**config.mk**
```make
export PLATFORM = ihp-sg13g2
export DESIGN_NAME = fic_apb_requester
export DESIGN_NICKNAME = d
export VERILOG_FILES = /design/src/rtl/fic_apb_pkg.sv /design/src/rtl/fic_apb_requester.sv
export SDC_FILE = /design/constraint.sdc
export NUM_CORES = 1
export LEC_CHECK = 0
export BUFFER_PORTS_ARGS = -buffer_cell sg13g2_buf_2
export CAP_MARGIN = 20
export CORE_MARGIN = 20
export CORE_UTILIZATION = 41
export CTS_CLUSTER_DIAMETER = 50
export DETAILED_ROUTE_END_ITERATION = 6
export PLACE_DENSITY = 0.71
export REMOVE_ABC_BUFFERS = 1
export SYNTH_ARGS = -nofsm -noshare
export SYNTH_HDL_FRONTEND = slang
export SYNTH_SLANG_ARGS = --single-unit
export TNS_END_PERCENT = 50
```
**constraint.sdc**
```tcl
create_clock -name FIC_0_CLK -period 2.8 [get_ports FIC_0_CLK]
set_input_delay 0.56 -clock FIC_0_CLK [delete_from_list [all_inputs] [get_ports FIC_0_CLK]]
set_output_delay 0.56 -clock FIC_0_CLK [all_outputs]
set_load 0.005 [all_outputs]
```
**src/rtl/fic_apb_pkg.sv**
```systemverilog
// fic_apb_pkg: shared types and defaults for the fabric-side APB3 requester.
// Holds the FSM state encoding, default bus widths and the width of the
// optional ACCESS-phase timeout counter.
package fic_apb_pkg;
    localparam int FIC_ADDR_W = 32;
    localparam int FIC_DATA_W = 32;
    localparam int TMO_W = 16;
    typedef enum logic [1:0] {IDLE, SETUP, ACCESS, RESP} state_t;
endpackage

```
**src/rtl/fic_apb_requester.sv**
```systemverilog
// fic_apb_requester: turns a valid/ready command stream into single APB3
// transfers on the MSS AMBA_MASTER_0 port and returns read data / error
// status on a valid/ready response stream. Traffic is held off until MSS_READY.
// Ports:
//   FIC_0_CLK, FAB_RESET_N (async active-low)  clock and reset
//   MSS_READY                                   gates command acceptance
//   CMD_VALID/READY/WRITE/ADDR/WDATA            command stream
//   RSP_VALID/READY/RDATA/ERR                   response stream
//   PADDR/PSEL/PENABLE/PWRITE/PWDATA            APB request
//   PRDATA/PREADY/PSLVERR                       APB completion
// Optional: define FIC_APB_REQ_TIMEOUT_EN to abort ACCESS phases that wait
// TIMEOUT_CYCLES cycles without PREADY.
module fic_apb_requester
    import fic_apb_pkg::*;
#(
    parameter int ADDR_W = FIC_ADDR_W,
    parameter int DATA_W = FIC_DATA_W,
    parameter int TIMEOUT_CYCLES = 256
) (
    input  logic              FIC_0_CLK,
    input  logic              FAB_RESET_N,
    input  logic              MSS_READY,
    input  logic              CMD_VALID,
    output logic              CMD_READY,
    input  logic              CMD_WRITE,
    input  logic [ADDR_W-1:0] CMD_ADDR,
    input  logic [DATA_W-1:0] CMD_WDATA,
    output logic              RSP_VALID,
    input  logic              RSP_READY,
    output logic [DATA_W-1:0] RSP_RDATA,
    output logic              RSP_ERR,
    output logic [ADDR_W-1:0] PADDR,
    output logic              PSEL,
    output logic              PENABLE,
    output logic              PWRITE,
    output logic [DATA_W-1:0] PWDATA,
    input  logic [DATA_W-1:0] PRDATA,
    input  logic              PREADY,
    input  logic              PSLVERR
);
    state_t state;
    logic   tmo_hit;

`ifdef FIC_APB_REQ_TIMEOUT_EN
    logic [TMO_W-1:0] tmo_cnt;
    // counter is zero whenever ACCESS is entered because it is held clear outside ACCESS
    assign tmo_hit = !PREADY && tmo_cnt == TMO_W'(TIMEOUT_CYCLES - 1);
    always_ff @(posedge FIC_0_CLK or negedge FAB_RESET_N) begin
        if (!FAB_RESET_N)
            tmo_cnt <= '0;
        else if (state != ACCESS)
            tmo_cnt <= '0;
        else if (!PREADY)
            tmo_cnt <= tmo_cnt + 1'b1;
    end
`else
    logic unused_timeout;
    assign unused_timeout = TIMEOUT_CYCLES != 0;
    assign tmo_hit = 1'b0;
`endif

    always_ff @(posedge FIC_0_CLK or negedge FAB_RESET_N) begin
        if (!FAB_RESET_N) begin
            state     <= IDLE;
            CMD_READY <= 1'b0;
            RSP_VALID <= 1'b0;
            RSP_RDATA <= '0;
            RSP_ERR   <= 1'b0;
            PADDR     <= '0;
            PSEL      <= 1'b0;
            PENABLE   <= 1'b0;
            PWRITE    <= 1'b0;
            PWDATA    <= '0;
        end else begin
            case (state)
                IDLE: begin
                    if (CMD_VALID && CMD_READY) begin
                        PADDR     <= CMD_ADDR;
                        PWRITE    <= CMD_WRITE;
                        // reads leave PWDATA at its previous value
                        if (CMD_WRITE)
                            PWDATA <= CMD_WDATA;
                        PSEL      <= 1'b1;
                        PENABLE   <= 1'b0;
                        CMD_READY <= 1'b0;
                        state     <= SETUP;
                    end else begin
                        CMD_READY <= MSS_READY;
                    end
                end
                SETUP: begin
                    PENABLE <= 1'b1;
                    state   <= ACCESS;
                end
                ACCESS: begin
                    if (PREADY) begin
                        RSP_RDATA <= PWRITE ? '0 : PRDATA;
                        RSP_ERR   <= PSLVERR;
                        PSEL      <= 1'b0;
                        PENABLE   <= 1'b0;
                        RSP_VALID <= 1'b1;
                        state     <= RESP;
                    end else if (tmo_hit) begin
                        RSP_RDATA <= '0;
                        RSP_ERR   <= 1'b1;
                        PSEL      <= 1'b0;
                        PENABLE   <= 1'b0;
                        RSP_VALID <= 1'b1;
                        state     <= RESP;
                    end
                end
                RESP: begin
                    if (RSP_READY) begin
                        RSP_VALID <= 1'b0;
                        // reload here so CMD_READY is up in the first IDLE cycle
                        CMD_READY <= MSS_READY;
                        state     <= IDLE;
                    end
                end
                default: state <= IDLE;
            endcase
        end
    end
endmodule

```
==> metrics.cfg, run 1 <==
[run_status]
status=finished with violations
violations=max-fanout violations

[finish]
fillers=969
drive_above_1_share_pct=40.4
antenna_cells=0
nNetsFinal=663
final_cell_mix=buf_2, dfrbpq_1, nand2_1
area_growth_pct=31.3
layout_commonest_cell=buf_2
fin_cells=565

[critical_path]
required_ns=3.02
path_class=reg -> reg
cp.buffers_inverters=2
critPathMaxStageDelay_ns=0.52
worstPathCellList=nor2_2 -> nand4_1 -> buf_2 -> buf_2 -> mux2_1
cp-end-kind=flip-flop
path_common_cell=buf_2
cp.arrival_ns=1.75
slowest_stage=nand4_1
cp_top_family=simple AND/OR/NAND/NOR gates
crit_fanout=8
cp-start-kind=flip-flop

[timing]
drv_fanout=1
tns_ns=0
worstMarginPinSlew_ns=0.594
rsz0062_at_grt=no
slew_headroom_pct=76.3
fmax_mhz=652
drv_slew=0
hold_ws_ns=0.286
finalSetupViolations=0
fin_skew_ns=0.00298
finalCriticalPeriod_ns=1.53
post-route-period-util_pct=54.8
report.final.hold_viol_count=0

[placed_design]
port_buffers=205
dp.cells=540
dp_hpwl_um=14100
place.gp.congestion=0.590

[drt]
drt-initial-drc-count=148
drc=0
vias_per_cell=5.48
totalWireLength_um=16900
wl_per_cell_um=30.0
vias=3097
antenna_left=0
drt_pass1_iterations=4

[grt]
grt_pass1_vias=3448
antenna_found_initial=0
grt_max_degree=17
grt_remaining_overflow=0
track_usage_pct=7.39
grt-busiest-layer=Metal2
grt_pass1_wl_um=25300
grt_use_metal3_pct=12.5
gr-usage-metal2_pct=17.7
grt_use_metal4_pct=0

[clocking]
cts_buffers=17
cts_root_buf=buf_4
clkLatencyLatePin_ns=0.33
htree_levels=4
holdBufCountCts=0
cts.sinks=104
clockBufferDepth=2
cts_tree=built
clk_pin_slew_ns=0.04
cts_resized=0
post_cts.repair.setup_buffers=0

[yosys]
ys.warnings.count=1
synth_top_area_share_pct=67.5
ys_types=20
ys_seq_area_share_pct=67.5
postSynthCellCount=311
yosys.area.top_type=dfrbpq_1
synth_area_leaders=dfrbpq_1, mux2_1, nand2_1
syn_avg_cell_area_um2=24.3
synth_seq_cells=104
synth_area_um2=7540

[floorplanning]
ios=206
fp.dieH_um=176
fp.dieW_um=176
die-area_um2=30800
start_util_pct=42.1
taps=0
core_um2=17900
row_count=35

[pwr]
p_per_area_nw_per_um2=548
p_seq_share_pct=60.4
leakage_nw=567
p_total_w=0.00543
p_comb_share_pct=24.8
peakVddDrop_v=0.00544
netSwitchingPower_w=0.00119
internal_power_w=0.00424
clkPwrFrac_pct=14.8
sw_frac_of_total_pct=21.9

[run]
maxCapViolations=0

[hold_path]
holdCritPathClass=reg -> reg

-- synthesized netlist by cell type --
master,n
buf_8,6
nor2b_1,1
mux2_1,65
dfrbpq_1,104
and2_1,1
nor2_2,1
buf_1,8
buf_2,3
nand2_1,66
nand4_1,1
nand3b_1,4
buf_4,3
o21ai_1,34
a21o_1,1
or2_1,1
a221oi_1,1
a21oi_1,4
nor3_1,2
inv_1,4
nor2_1,1
-- cell families after synthesis --
group,share of synthesized area [%]
flops,67.5
buf+inv,3.87
mux,15.6
simple gates,8.01
compound gates,4.93
-- through the flow --
stage / cell area (um2) / utilization [%] / worst slack (ns)
after floorplan: 7270 / - / 0.0844
after global placement: 9470 / 52.9 / 0.991
after detailed placement: 9470 / 52.9 / 0.960
after CTS: 9900 / 55.3 / 1.25
after global routing: 9900 / 55.3 / 1.16
final: 9900 / 55.3 / 1.27
-- path summary, 6_finish.rpt --
kind / startpoint / endpoint / slack [ns] / depth (start not counted)
setup / recovery: state[1]$_DFFE_PN0P_ / PWDATA[4]$_DFFE_PN0P_ / 1.27 / 5
hold / removal: RSP_RDATA[18]$_DFFE_PN0P_ / RSP_RDATA[18]$_DFFE_PN0P_ / 0.29 / 2
setup reg to reg: state[1]$_DFFE_PN0P_ / PWDATA[4]$_DFFE_PN0P_ / 1.27 / 5
hold reg to reg: RSP_RDATA[18]$_DFFE_PN0P_ / RSP_RDATA[18]$_DFFE_PN0P_ / 0.29 / 2
max in group asynchronous: FAB_RESET_N / RSP_RDATA[7]$_DFFE_PN0P_ / 1.62 / 4
min in group asynchronous: FAB_RESET_N / PADDR[3]$_DFFE_PN0P_ / 0.45 / 1
-- routing by layer --
metal   share of wire (%)  up-vias  wire length, um
Metal5                  0        -                0
Metal4               0.70        0              119
Metal3                 47       20             7940
Metal2                 52     1437             8870
Metal1                  -     1640                -
-- registers in the layout (all words and copies together) (netlist names) --
signal and count:
PADDR 32, RSP_VALID 1, state 2, PWRITE 1, PWDATA 32, PENABLE 1, CMD_READY 1, PSEL 1
RSP_RDATA 32, RSP_ERR 1
-- worst min-delay path, cell delays in order, from the launching register on --
cell and delay (ns):
dfrbpq_1 0.18, nand2_1 0.04, o21ai_1 0.04
-- final cells by class --
| type | count | area (um2) | area share, % |
|---|---|---|---|
| repair buffers | 249 | 2190 | 22.2 |
| inverters | 4 | 21.8 | 0.220 |
| flip-flops and latches | 104 | 5090 | 51.5 |
| multi-input cells | 183 | 2160 | 21.8 |
| clock inverters | 8 | 43.5 | 0.440 |
| clock buffers | 17 | 392 | 3.96 |
-- power groups by stage --
| stage | combinational (W) | sequential (W) | clock [W] |
|---|---|---|---|
| 6_report | 0.00134 | 0.00328 | 0.000803 |
| 5_1_grt | 0.00148 | 0.00334 | 0.000876 |
| 4_1_cts | 0.00137 | 0.00329 | 0.000823 |
| 3_5_place_dp | 0.00138 | 0.00330 | 0 |
| 3_3_place_gp | 0.00134 | 0.00330 | 0 |
| 2_1_floorplan | 0.000571 | 0.00327 | 0 |
Power figures use the tool's default switching activity.
==> run 2: changes to the inputs <==
==> constraint.sdc (replaced) <==
create_clock -name FIC_0_CLK -period 1.52 [get_ports FIC_0_CLK]
set_input_delay 0.304 -clock FIC_0_CLK [delete_from_list [all_inputs] [get_ports FIC_0_CLK]]
set_output_delay 0.304 -clock FIC_0_CLK [all_outputs]
set_load 0.005 [all_outputs]
==> metrics.cfg, run 2 (synthesized netlist as in run 1, its figures left out) <==
[clocking]
clkLatencyLatePin_ns=0.33  ; about the same
cts_buffers=17  ; unchanged
cts.sinks=104  ; unchanged
clk_pin_slew_ns=0.04  ; about the same
cts_resized=0  ; unchanged
post_cts.repair.setup_buffers=0  ; unchanged
holdBufCountCts=0  ; unchanged
clockBufferDepth=2  ; unchanged
cts_tree=built  ; unchanged
htree_levels=4  ; unchanged
cts_root_buf=buf_4  ; unchanged

[drt]
vias_per_cell=5.43  ; was 5.48
antenna_left=0  ; unchanged
totalWireLength_um=17100  ; was 16900 um
wl_per_cell_um=30.1  ; was 30.0 um
drc=0  ; unchanged
wl_metal4_um=58  ; was 119 um
drt-initial-drc-count=102  ; was 148
vias=3094  ; was 3097
wl_metal3_um=8030  ; was 7940 um
drt_pass1_iterations=4  ; unchanged
wl_metal2_um=9060  ; was 8870 um

[timing]
report.final.hold_viol_count=0  ; unchanged
finalCriticalPeriod_ns=1.16  ; was 1.53 ns
fin_skew_ns=0.00418  ; was 0.00298 ns
tns_ns=0  ; unchanged
hold_ws_ns=0.143  ; was 0.286 ns
drv_fanout=1  ; unchanged
finalSetupViolations=0  ; unchanged
rsz0062_at_grt=no  ; unchanged
fmax_mhz=858  ; was 652 MHz
worstMarginPinSlew_ns=0.300  ; was 0.594 ns
drv_slew=0  ; unchanged
slew_headroom_pct=88.0  ; was 76.3%
post-route-period-util_pct=76.6  ; was 54.8%

[floorplanning]
core_um2=17900  ; unchanged
die-area_um2=30800  ; unchanged
fp.dieH_um=176  ; unchanged
row_count=35  ; unchanged
fp.dieW_um=176  ; unchanged
taps=0  ; unchanged
start_util_pct=42.1  ; unchanged
ios=206  ; unchanged

[pwr]
peakVddDrop_v=0.0131  ; was 0.00544 V
p_comb_share_pct=25.1  ; was 24.8%
netSwitchingPower_w=0.00219  ; was 0.00119 W
p_total_w=0.0100  ; was 0.00543 W
leakage_nw=567  ; about the same
clkPwrFrac_pct=14.7  ; was 14.8%
p_per_area_nw_per_um2=1000  ; was 548 nW/um2
sw_frac_of_total_pct=21.8  ; was 21.9%
internal_power_w=0.00784  ; was 0.00424 W
p_seq_share_pct=60.2  ; was 60.4%

[grt]
grt_pass1_vias=3493  ; was 3448
antenna_found_initial=0  ; unchanged
grt_max_degree=17  ; unchanged
track_usage_pct=7.46  ; was 7.39%
grt_pass1_wl_um=25400  ; was 25300 um
grt_remaining_overflow=0  ; unchanged

[finish]
antenna_cells=0  ; unchanged
design_area_um2=10000  ; was 9900 um2
layout_commonest_cell=buf_2  ; unchanged
nNetsFinal=668  ; was 663
drive_above_1_share_pct=41.9  ; was 40.4%
area_growth_pct=32.6  ; was 31.3%
multi_input_area_um2=2160  ; unchanged
fillers=945  ; was 969
top_regs=PADDR (32), PWDATA (32), RSP_RDATA (32)  ; unchanged
ff_latch_area_um2=5090  ; unchanged
final_core_util_pct=55.8  ; was 55.3%
final_cell_mix=buf_2, dfrbpq_1, nand2_1  ; unchanged

[hold_path]
holdCritPathClass=in -> reg  ; was reg -> reg

[placed_design]
dp_hpwl_um=14200  ; was 14100 um
place_area_um2=9560  ; was 9470 um2
place.gp.congestion=0.591  ; was 0.590
port_buffers=205  ; unchanged

[critical_path]
cp-start-kind=flip-flop  ; unchanged
required_ns=1.73  ; was 3.02 ns
path_class=reg -> reg  ; unchanged
crit_fanout=8  ; unchanged
cp.arrival_ns=1.38  ; was 1.75 ns
cp-end-kind=flip-flop  ; unchanged
ff2ff_setup_slack_ns=0.36  ; was 1.27 ns

[run_status]
violations=max-fanout violations  ; unchanged
status=finished with violations  ; unchanged

[run]
maxCapViolations=0  ; unchanged

-- run 2: cell count changes in the layout (fill, tap and decap cells not counted) --
cell and change:
buf_1 -6, buf_2 +5, buf_4 +5, buf_8 +1
-- run 2: power by group through the flow --
stage	clock, W	combinational, W	sequential [W]
6_report	0.00147	0.00252	0.00604
3_5_place_dp	0	0.00257	0.00608
3_3_place_gp	0	0.00252	0.00605
5_1_grt	0.00161	0.00279	0.00615
4_1_cts	0.00152	0.00257	0.00605
2_1_floorplan	0	0.00105	0.00602
-- run 2: worst max-delay path: stages, from the launching register on --
cell	delay (ns)
dfrbpq_1	0.23
nand2_1	0.09
nor3_1	0.12
buf_1	0.22
buf_2	0.20
mux2_1	0.19
-- run 2: final cells by class --
cell class | count | share of cell area (%)
inverter | 4 | 0.218
timing repair buffer | 254 | 22.9
clock buffer | 17 | 3.92
multi-input combinational | 183 | 21.6
sequential | 104 | 51.0
clock inverter | 8 | 0.435
-- run 2: worst paths after layout --
path,end,cells after the start,from
setup / recovery,PADDR[19]$_DFFE_PN0P_,5,CMD_READY$_DFFE_PN0P_
hold / removal,RSP_RDATA[24]$_DFFE_PN0P_,3,PRDATA[24]
setup reg to reg,PADDR[19]$_DFFE_PN0P_,5,CMD_READY$_DFFE_PN0P_
hold reg to reg,RSP_RDATA[10]$_DFFE_PN0P_,2,RSP_RDATA[10]$_DFFE_PN0P_
max in group asynchronous,PWDATA[10]$_DFFE_PN0P_,3,FAB_RESET_N
min in group asynchronous,PWDATA[17]$_DFFE_PN0P_,1,FAB_RESET_N
-- run 2: routing by layer --
metal	share of wire (%)	up-vias	track usage [%]
Metal3	47	15	12.5
Metal2	53	1431	18.0
Metal4	0.34	0	0
Metal1	-	1648	-
Metal5	0	-	0
-- run 2: per-stage QoR --
| stage | cells | setup WS (ns) |
|---|---|---|
| global placement | 545 | 0.291 |
| global route | 570 | 0.268 |
| floorplan | 291 | -0.940 |
| CTS | 570 | 0.338 |
| detailed placement | 545 | 0.223 |
| finish | 570 | 0.355 |
==> run 3: changes to the inputs <==
==> constraint.sdc (replaced) <==
create_clock -name FIC_0_CLK -period 1.1 [get_ports FIC_0_CLK]
set_input_delay 0.22 -clock FIC_0_CLK [delete_from_list [all_inputs] [get_ports FIC_0_CLK]]
set_output_delay 0.22 -clock FIC_0_CLK [all_outputs]
set_load 0.005 [all_outputs]
==> metrics.cfg, run 3 (synthesized netlist as in run 1, its figures left out) <==
[placed_design]
dp_hpwl_um=14300  ; was 14200 um
dpl_worst_slack_ns=0.0271  ; was 0.223 ns
place.gp.congestion=0.589  ; was 0.591
port_buffers=205  ; unchanged

[pwr]
p_total_w=0.0139  ; was 0.0100 W
leakage_nw=561  ; was 567 nW
peakVddDrop_v=0.0171  ; was 0.0131 V
p_per_area_nw_per_um2=1380  ; was 1000 nW/um2

[critical_path]
cp-start-kind=flip-flop  ; unchanged
slowest_stage=dfrbpq_1  ; unchanged
required_ns=1.31  ; was 1.73 ns
cp-end-kind=flip-flop  ; unchanged
cp.arrival_ns=1.24  ; was 1.38 ns
worstPathCellList=nor2_2 -> nand4_1 -> buf_4 -> buf_2 -> mux2_1  ; was nand2_1 -> nor3_1 -> buf_1 -> buf_2 -> mux2_1
path_class=reg -> reg  ; unchanged
critPathMaxStageDelay_ns=0.24  ; was 0.23 ns
cp.buffers_inverters=2  ; unchanged
cp_top_family=buffers and inverters  ; unchanged
crit_fanout=8  ; unchanged

[timing]
fmax_mhz=974  ; was 858 MHz
finalCriticalPeriod_ns=1.03  ; was 1.16 ns
setup_ws_ns=0.0732  ; was 0.355 ns
worstMarginPinSlew_ns=0.200  ; was 0.300 ns
finalSetupViolations=0  ; unchanged
fin_skew_ns=0.00263  ; was 0.00418 ns
slew_headroom_pct=92.0  ; was 88.0%
tns_ns=0  ; unchanged
drv_slew=0  ; unchanged
drv_fanout=1  ; unchanged
rsz0062_at_grt=no  ; unchanged
report.final.hold_viol_count=0  ; unchanged
post-route-period-util_pct=93.3  ; was 76.6%

[drt]
antenna_left=0  ; unchanged
drt-initial-drc-count=105  ; was 102
totalWireLength_um=17200  ; was 17100 um
drc=0  ; unchanged
vias=3084  ; was 3094
wl_per_cell_um=30.0  ; was 30.1 um
drt_pass1_iterations=4  ; unchanged
vias_per_cell=5.39  ; was 5.43

[floorplanning]
fp.dieW_um=176  ; unchanged
start_util_pct=42.1  ; unchanged
row_count=35  ; unchanged
die-area_um2=30800  ; unchanged
ios=206  ; unchanged
taps=0  ; unchanged
fp.dieH_um=176  ; unchanged
core_um2=17900  ; unchanged

[finish]
top_regs=PADDR (32), PWDATA (32), RSP_RDATA (32)  ; unchanged
nNetsFinal=670  ; was 668
area_growth_pct=33.6  ; was 32.6%
antenna_cells=0  ; unchanged
final_core_util_pct=56.3  ; was 55.8%
layout_commonest_cell=buf_2  ; unchanged
drive_above_1_share_pct=43.9  ; was 41.9%
final_cell_mix=buf_2, dfrbpq_1, nand2_1  ; unchanged

[run_status]
status=finished with violations  ; unchanged
violations=max-fanout violations  ; unchanged

[clocking]
clk_pin_slew_ns=0.04  ; about the same
cts_buffers=17  ; unchanged
clkLatencyLatePin_ns=0.33  ; about the same
htree_levels=4  ; unchanged
holdBufCountCts=0  ; unchanged
cts.sinks=104  ; unchanged
clockBufferDepth=2  ; unchanged
cts_tree=built  ; unchanged
cts_root_buf=buf_4  ; unchanged

[grt]
grt_remaining_overflow=0  ; unchanged
antenna_found_initial=0  ; unchanged
grt_pass1_vias=3445  ; was 3493
track_usage_pct=7.47  ; was 7.46%
grt_pass1_wl_um=25400  ; about the same
grt_max_degree=17  ; unchanged

[run]
maxCapViolations=0  ; unchanged

[hold_path]
holdCritPathClass=in -> reg  ; unchanged

[run 3: per-layer routing]
metal / track usage (%) / vias up / wire length, um
Metal4: 0 / 0 / 11
Metal3: 12.4 / 6 / 7960
Metal2: 18.2 / 1419 / 9200
Metal5: 0 / - / 0
Metal1: - / 1659 / -
[run 3: path summary, 6_finish.rpt]
check / start / endpoint / slack, ns / cells after the start
max: state[1]$_DFFE_PN0P_ / PWDATA[18]$_DFFE_PN0P_ / 0.07 / 5
min: PRDATA[15] / RSP_RDATA[15]$_DFFE_PN0P_ / 0.06 / 3
max reg2reg: state[1]$_DFFE_PN0P_ / PWDATA[18]$_DFFE_PN0P_ / 0.07 / 5
min reg2reg: RSP_RDATA[18]$_DFFE_PN0P_ / RSP_RDATA[18]$_DFFE_PN0P_ / 0.28 / 2
max in group asynchronous: FAB_RESET_N / RSP_RDATA[18]$_DFFE_PN0P_ / 0.57 / 3
min in group asynchronous: FAB_RESET_N / PADDR[1]$_DFFE_PN0P_ / 0.13 / 1
[run 3: layout make-up]
class,instances,area (um2)
Clock buffer,17,392
Sequential cell,104,5100
Fill cell,960,7830
Timing Repair Buffer,256,2370
Multi-Input combinational cell,183,2160
Inverter,4,21.8
Clock inverter,8,43.5
[run 3: report_power, final]
part	internal (W)	switching [W]
Clock	0.00112	0.000903
Sequential	0.00771	0.000638
Combinational	0.00204	0.00148
Total	0.0109	0.00302
[run 3: worst min-delay path, delay by kind of cell]
kind,cells,cell delay (ns)
buffers and inverters,1,0.06
AND/OR/NAND/NOR,1,0.04
AO/OA/AOI/OAI,1,0.05
[run 3: per-stage QoR]
stage / hold WS [ns] / cell area [um2] / cells
floorplan: 0.270 / 7270 / 291
global placement: 0.270 / 9620 / 546
detailed placement: 0.276 / 9620 / 546
CTS: 0.0452 / 10100 / 571
global route: 0.0325 / 10100 / 572
finish: 0.0647 / 10100 / 572
[run 3: timing repair]
item,CTS,global route
setup endpoints to repair,0,45
gates resized for setup,0,3
setup buffers,0,1
